===== src/rtl/mul_div_pkg.sv =====
// ============================================================================
// mul_div_pkg : shared types and op-decoding helpers for the RV32M mul/div unit
// Revision    : 1.0
// ============================================================================
`default_nettype none

package mul_div_pkg;

    typedef enum logic [2:0] {
        OP_MUL    = 3'b000,
        OP_MULH   = 3'b001,
        OP_MULHSU = 3'b010,
        OP_MULHU  = 3'b011,
        OP_DIV    = 3'b100,
        OP_DIVU   = 3'b101,
        OP_REM    = 3'b110,
        OP_REMU   = 3'b111
    } mdu_op_t;

    typedef enum logic [1:0] {
        S_IDLE = 2'd0,
        S_BUSY = 2'd1,
        S_DONE = 2'd2
    } mdu_state_t;

    function automatic logic is_div(input logic [2:0] op);
        return op[2];
    endfunction

    function automatic logic is_signed_a(input logic [2:0] op);
        return (op == OP_MULH) || (op == OP_MULHSU) || (op == OP_DIV) || (op == OP_REM);
    endfunction

    function automatic logic is_signed_b(input logic [2:0] op);
        return (op == OP_MULH) || (op == OP_DIV) || (op == OP_REM);
    endfunction

endpackage

`default_nettype wire


===== src/rtl/mdu_operand_prep.sv =====
// ============================================================================
// mdu_operand_prep : operand magnitude extraction and sign flags per op
// Revision         : 1.0
// ============================================================================
`default_nettype none

module mdu_operand_prep
    import mul_div_pkg::*;
#(
    parameter int XLEN = 32
) (
    input  logic [2:0]      op_i,
    input  logic [XLEN-1:0] a_i,
    input  logic [XLEN-1:0] b_i,
    output logic [XLEN-1:0] mag_a_o,
    output logic [XLEN-1:0] mag_b_o,
    output logic            neg_a_o,
    output logic            neg_b_o
);

    logic w_neg_a;
    logic w_neg_b;

    assign w_neg_a = is_signed_a(op_i) & a_i[XLEN-1];
    assign w_neg_b = is_signed_b(op_i) & b_i[XLEN-1];

    // The most-negative value negates to itself, which is its correct unsigned magnitude.
    assign mag_a_o = w_neg_a ? (~a_i + 1'b1) : a_i;
    assign mag_b_o = w_neg_b ? (~b_i + 1'b1) : b_i;
    assign neg_a_o = w_neg_a;
    assign neg_b_o = w_neg_b;

endmodule

`default_nettype wire


===== src/rtl/mul_div_unit.sv =====
// ============================================================================
// mul_div_unit : iterative radix-2 RV32M multiply/divide, one bit per cycle
//                Divide datapath present only when MUL_DIV_UNIT_DIV_EN is defined.
// Revision     : 1.0
// ============================================================================
`default_nettype none

module mul_div_unit
    import mul_div_pkg::*;
#(
    parameter int XLEN = 32
) (
    input  logic            clk,
    input  logic            rst_n,
    input  logic            in_valid,
    output logic            in_ready,
    input  logic [2:0]      op,
    input  logic [XLEN-1:0] in_a,
    input  logic [XLEN-1:0] in_b,
    output logic            out_valid,
    input  logic            out_ready,
    output logic [XLEN-1:0] result,
    output logic            zero,
    output logic            busy
);

    localparam int CNT_W = $clog2(XLEN + 1);

    mdu_state_t        state_q,   state_d;
    logic [CNT_W-1:0]  cnt_q,     cnt_d;
    mdu_op_t           op_q,      op_d;
    logic [2*XLEN-1:0] acc_q,     acc_d;
    logic [XLEN-1:0]   opnd_q,    opnd_d;
    logic              neg_q,     neg_d;
    logic              special_q, special_d;
    logic [XLEN-1:0]   result_q,  result_d;

    logic [XLEN-1:0]   prep_mag_a;
    logic [XLEN-1:0]   prep_mag_b;
    logic              prep_neg_a;
    logic              prep_neg_b;

    mdu_operand_prep #(
        .XLEN (XLEN)
    ) u_prep (
        .op_i    (op),
        .a_i     (in_a),
        .b_i     (in_b),
        .mag_a_o (prep_mag_a),
        .mag_b_o (prep_mag_b),
        .neg_a_o (prep_neg_a),
        .neg_b_o (prep_neg_b)
    );

    // Multiply: acc = {partial product, remaining multiplier bits}, shifted right each step.
    logic [XLEN:0]     mul_sum;
    logic [2*XLEN-1:0] mul_step;
    logic [2*XLEN-1:0] mul_prod;
    logic [XLEN-1:0]   mul_res;

    assign mul_sum  = {1'b0, acc_q[2*XLEN-1:XLEN]} + (acc_q[0] ? {1'b0, opnd_q} : {(XLEN+1){1'b0}});
    assign mul_step = {mul_sum, acc_q[XLEN-1:1]};
    assign mul_prod = neg_q ? (~acc_q + 1'b1) : acc_q;
    assign mul_res  = (op_q == OP_MUL) ? mul_prod[XLEN-1:0] : mul_prod[2*XLEN-1:XLEN];

`ifdef MUL_DIV_UNIT_DIV_EN
    localparam logic [XLEN-1:0] INT_MIN = {1'b1, {(XLEN-1){1'b0}}};

    // Divide: acc = {partial remainder, dividend bits shifting out / quotient bits shifting in}.
    logic [XLEN:0]     div_shift;
    logic [XLEN:0]     div_diff;
    logic [2*XLEN-1:0] div_step;
    logic [XLEN-1:0]   div_sel;
    logic [XLEN-1:0]   div_res;
    logic              div_ovf;

    assign div_shift = {acc_q[2*XLEN-1:XLEN], acc_q[XLEN-1]};
    assign div_diff  = div_shift - {1'b0, opnd_q};
    assign div_step  = div_diff[XLEN]
                     ? {div_shift[XLEN-1:0], acc_q[XLEN-2:0], 1'b0}
                     : {div_diff[XLEN-1:0],  acc_q[XLEN-2:0], 1'b1};
    assign div_sel   = op_q[1] ? acc_q[2*XLEN-1:XLEN] : acc_q[XLEN-1:0];
    assign div_res   = neg_q ? (~div_sel + 1'b1) : div_sel;
    assign div_ovf   = is_signed_a(op) && (in_a == INT_MIN) && (in_b == {XLEN{1'b1}});
`endif

    always_comb begin
        state_d   = state_q;
        cnt_d     = cnt_q;
        op_d      = op_q;
        acc_d     = acc_q;
        opnd_d    = opnd_q;
        neg_d     = neg_q;
        special_d = special_q;
        result_d  = result_q;

        case (state_q)
            S_IDLE: begin
                if (in_valid) begin
                    op_d      = mdu_op_t'(op);
                    cnt_d     = CNT_W'(XLEN);
                    special_d = 1'b0;
                    state_d   = S_BUSY;
                    if (is_div(op)) begin
                        acc_d  = {{XLEN{1'b0}}, prep_mag_a};
                        opnd_d = prep_mag_b;
                        neg_d  = op[1] ? prep_neg_a : (prep_neg_a ^ prep_neg_b);
`ifdef MUL_DIV_UNIT_DIV_EN
                        if (in_b == '0) begin
                            special_d = 1'b1;
                            result_d  = op[1] ? in_a : {XLEN{1'b1}};
                        end else if (div_ovf) begin
                            special_d = 1'b1;
                            result_d  = op[1] ? '0 : INT_MIN;
                        end
`else
                        special_d = 1'b1;
                        result_d  = '0;
`endif
                    end else begin
                        acc_d  = {{XLEN{1'b0}}, prep_mag_b};
                        opnd_d = prep_mag_a;
                        neg_d  = prep_neg_a ^ prep_neg_b;
                    end
                end
            end
            S_BUSY: begin
                // Special cases spend exactly one cycle here with the result already loaded.
                if (special_q) begin
                    state_d = S_DONE;
                end else if (cnt_q != '0) begin
                    cnt_d = cnt_q - CNT_W'(1);
`ifdef MUL_DIV_UNIT_DIV_EN
                    acc_d = is_div(op_q) ? div_step : mul_step;
`else
                    acc_d = mul_step;
`endif
                end else begin
`ifdef MUL_DIV_UNIT_DIV_EN
                    result_d = is_div(op_q) ? div_res : mul_res;
`else
                    result_d = mul_res;
`endif
                    state_d  = S_DONE;
                end
            end
            S_DONE: begin
                if (out_ready) begin
                    state_d = S_IDLE;
                end
            end
            default: begin
                state_d = S_IDLE;
            end
        endcase
    end

    always_ff @(posedge clk) begin
        if (!rst_n) begin
            state_q   <= S_IDLE;
            cnt_q     <= '0;
            op_q      <= OP_MUL;
            acc_q     <= '0;
            opnd_q    <= '0;
            neg_q     <= 1'b0;
            special_q <= 1'b0;
            result_q  <= '0;
        end else begin
            state_q   <= state_d;
            cnt_q     <= cnt_d;
            op_q      <= op_d;
            acc_q     <= acc_d;
            opnd_q    <= opnd_d;
            neg_q     <= neg_d;
            special_q <= special_d;
            result_q  <= result_d;
        end
    end

    assign in_ready  = (state_q == S_IDLE);
    assign out_valid = (state_q == S_DONE);
    assign busy      = (state_q != S_IDLE);
    assign result    = result_q;
    assign zero      = (result_q == '0);

endmodule

`default_nettype wire


===== config.mk =====
export PLATFORM = ihp-sg13g2
export DESIGN_NAME = mul_div_unit
export DESIGN_NICKNAME = d
export VERILOG_FILES = /design/src/rtl/mul_div_pkg.sv /design/src/rtl/mdu_operand_prep.sv /design/src/rtl/mul_div_unit.sv
export SDC_FILE = /design/constraint.sdc
export NUM_CORES = 1
export LEC_CHECK = 0
export BUFFER_PORTS_ARGS = -buffer_cell sg13g2_buf_2
export CORE_ASPECT_RATIO = 0.8
export CORE_MARGIN = 20
export CORE_UTILIZATION = 50
export CTS_BUF_LIST = sg13g2_buf_8
export DETAILED_ROUTE_END_ITERATION = 10
export PLACE_DENSITY = 0.79
export SYNTH_ARGS = -nofsm -noshare
export SYNTH_HDL_FRONTEND = slang
export SYNTH_SLANG_ARGS = --single-unit

===== constraint.sdc =====
create_clock -name clk -period 2.8 [get_ports clk]
set_input_delay 0.14 -clock clk [delete_from_list [all_inputs] [get_ports clk]]
set_output_delay 0.14 -clock clk [all_outputs]
set_load 0.01 [all_outputs]

==> results.json <==
{
  "final_cell_mix": "nor2_1 (200), nand2_1 (193), o21ai_1 (191)",
  "cts_hold_buffers": 0,
  "rows": 50,
  "wl_metal3_um": 27800,
  "whs_endpoint": "state_q[1]$_SDFFE_PN0P_",
  "critPathLaunchType": "flip-flop",
  "setup_tns_ns": 0,
  "synthTopCellsByArea": "dfrbpq_1 (29%), o21ai_1 (7.3%), xnor2_1 (6.7%)",
  "violations": "fanout limit",
  "hold_viol": 0,
  "startpoint": "acc_q[0]$_SDFFE_PN0P_",
  "place.gp.congestion": 0.537,
  "hold_depth": 4,
  "cts.sinks": 140,
  "syn_to_final_growth_pct": 10.0,
  "syn_area_sq_um": 23700,
  "setup_viol": 0,
  "die_w_um": 283,
  "irDropWorstVdd_v": 0.00826,
  "grt_max_degree": 17,
  "vias_per_cell": 6.45,
  "layout_commonest_cell": "nor2_1",
  "p_switching_w": 0.00163,
  "cts_tree": "built",
  "drt-total-wl_um": 59200,
  "metal2Wirelength_um": 27800,
  "clkLatencyLatePin_ns": 0.31,
  "fmax_ghz": 0.407,
  "synth_top_area_frac": 0.290,
  "p_sw_frac": 0.260,
  "min_path_type": "input pin to flip-flop",
  "drv_fanout": 1,
  "wl_per_cell_um": 28.2,
  "coreArea_sq_um": 45900,
  "nets": 2161,
  "path_class": "flip-flop to flip-flop",
  "hold_start": "out_ready",
  "synth_flop_cell": "dfrbpq_1",
  "postSynthCellCount": 1884,
  "endpoint_kind": "flip-flop",
  "crit_arrival_ns": 2.64,
  "die_area_sq_um": 66400,
  "num_vias": 13600,
  "die_h_um": 235,
  "portBuffers": 106,
  "reg2reg_depth": 10,
  "seqPwrFrac": 0.485,
  "r2r_setup_slack_ns": 0.35,
  "synth_area_per_cell_sq_um": 12.6,
  "rsz0062_at_grt": "no",
  "yosysTopAreaCell": "dfrbpq_1",
  "status": "complete, but fails checks",
  "cts_buffers": 49,
  "routed-wl-metal4_um": 3440,
  "r2r_start": "acc_q[0]$_SDFFE_PN0P_",
  "grt_pass1_vias": 13200,
  "synth-seq-cells": 140,
  "io_pins": 107,
  "clkPwrFrac": 0.319,
  "gr-total-overflow": 0,
  "p_leak_nw": 1350,
  "drive_above_1_share": 0.0810,
  "antenna_cells": 0,
  "p_total_w": 0.00628,
  "ctsResizeCount": 0,
  "hpwlAfterDp_um": 48500,
  "cts_setup_buffers": 0,
  "p_per_area_nw_per_um2": 241,
  "cts_root_buf": "buf_8",
  "combPwrFrac": 0.196,
  "worst_slew_pin_slew_ns": 0.402,
  "dr.first_iter.drc_count": 969,
  "ant_nets": 0,
  "drv_slew": 0,
  "timing.rr.end": "result[25]$_SDFFE_PN0P_",
  "fin_worst_skew_ns": 0.0122,
  "ys_warn_count": 1,
  "gr-usage-all-layers": 0.116,
  "slew_headroom": 0.840,
  "htree_levels": 5,
  "max_cap_viol_count": 0,
  "intPower_w": 0.00465,
  "dr.pass1.iters": 5,
  "antenna_found_initial": 0,
  "critPathRequiredTime_ns": 2.98,
  "path_max_fanout": 8,
  "initial_utilization": 0.515,
  "nWellTaps": 0,
  "finalCritPeriodShare": 0.877,
  "yosysSeqAreaShare": 0.290,
  "grt_pass1_wl_um": 90300,
  "fin_crit_ns": 2.45,
  "clk_pin_slew_worst_paths_ns": 0.03,
  "cts_buffer_depth": 3,
  "drc": 0,
  "yosysUniqueCellTypes": 35
}
==> synthesized netlist by cell type, types with 9 or more instances <==
cell type	number
nand2b_1	41
o21ai_1	191
dfrbpq_1	140
nor2_1	200
nand3b_1	13
and2_1	32
mux2_1	48
a221oi_1	32
or2_1	30
nand4_1	18
and4_1	9
nand3_1	70
buf_4	10
nor2b_1	35
buf_1	195
a22oi_1	49
nor4_1	31
nor3_1	41
xor2_1	66
and3_1	17
nand2_1	193
a21o_1	23
buf_2	48
inv_1	50
a21oi_1	165
xnor2_1	109
==> registers in the layout, summed over array words and instances (netlist names) <==
register	cells
acc_q	64
opnd_q	32
result	32
cnt_q	6
op_q	3
state_q	2
neg_q	1
==> worst max-delay path, stage by stage, from the launching register on <==
cell and delay, ns:
dfrbpq_1 0.27, or4_1 0.32, or4_1 0.22, nor4_2 0.26
and4_1 0.27, nand4_1 0.23, nand2b_1 0.25, nand2b_2 0.18
o21ai_1 0.12, xor2_1 0.14, o21ai_1 0.07
==> metrics by stage <==
stage	util	area [sq um]	setup slack, ns	hold slack [ns]	cells
6_report	0.567	26000	0.345	0.0581	2100
5_1_grt	0.567	26000	0.159	0.0182	2100
4_1_cts	0.567	26000	0.389	0.0180	2100
3_5_place_dp	0.540	24800	0.404	0.285	2039
3_3_place_gp	0.540	24800	0.487	0.284	2039
2_1_floorplan	-	24700	0.750	0.282	2023
==> layer usage <==
metal	up-vias	track usage	part of all wire
Metal1	6733	-	-
Metal3	572	0.195	0.47
Metal5	-	0.00134	0.0036
Metal2	6237	0.267	0.47
Metal4	13	0.00708	0.058
==> logic make-up (layout without fill, tap and decap cells) <==
family	count (synthesis)	in the layout	share of synthesized area
buf+inv	304	381	0.0969
mux	48	48	0.0368
compound gates	462	462	0.192
other cells	1	140	0.000307
xor+xnor	175	175	0.107
flops	140	140	0.290
simple gates	754	754	0.276
==> power groups by stage <==
stage	logic, W	registers [W]	clock network [W]
after floorplan	0.000938	0.00296	0
after global routing	0.00134	0.00306	0.00209
final	0.00123	0.00305	0.00201
after detailed placement	0.00119	0.00307	0
after global placement	0.00116	0.00306	0
after CTS	0.00120	0.00304	0.00200
==> how the worst max path moves through the flow <==
stage                         endpoint  slack [ns]  cells after the start
2_1_floorplan  result[22]$_SDFFE_PN0P_        0.75                     15
3_3_place_gp    acc_q[60]$_SDFFE_PN0P_        0.49                     13
3_5_place_dp   result[25]$_SDFFE_PN0P_        0.40                     10
4_1_cts        result[25]$_SDFFE_PN0P_        0.39                     10
5_1_grt         acc_q[56]$_SDFFE_PN0P_        0.16                     12
6_report       result[25]$_SDFFE_PN0P_        0.35                     10
==> final cells by class <==
| type | instances | area (sq um) |
|---|---|---|
| Clock buffer | 49 | 1160 |
| Clock inverter | 12 | 65.3 |
| Fill cell | 2648 | 19900 |
| Inverter | 50 | 272 |
| Multi-Input combinational cell | 1439 | 14500 |
| Sequential cell | 140 | 6860 |
| Tie cell | 140 | 1020 |
| Timing Repair Buffer | 270 | 2160 |
No activity file was read; power rests on OpenSTA's default activity.
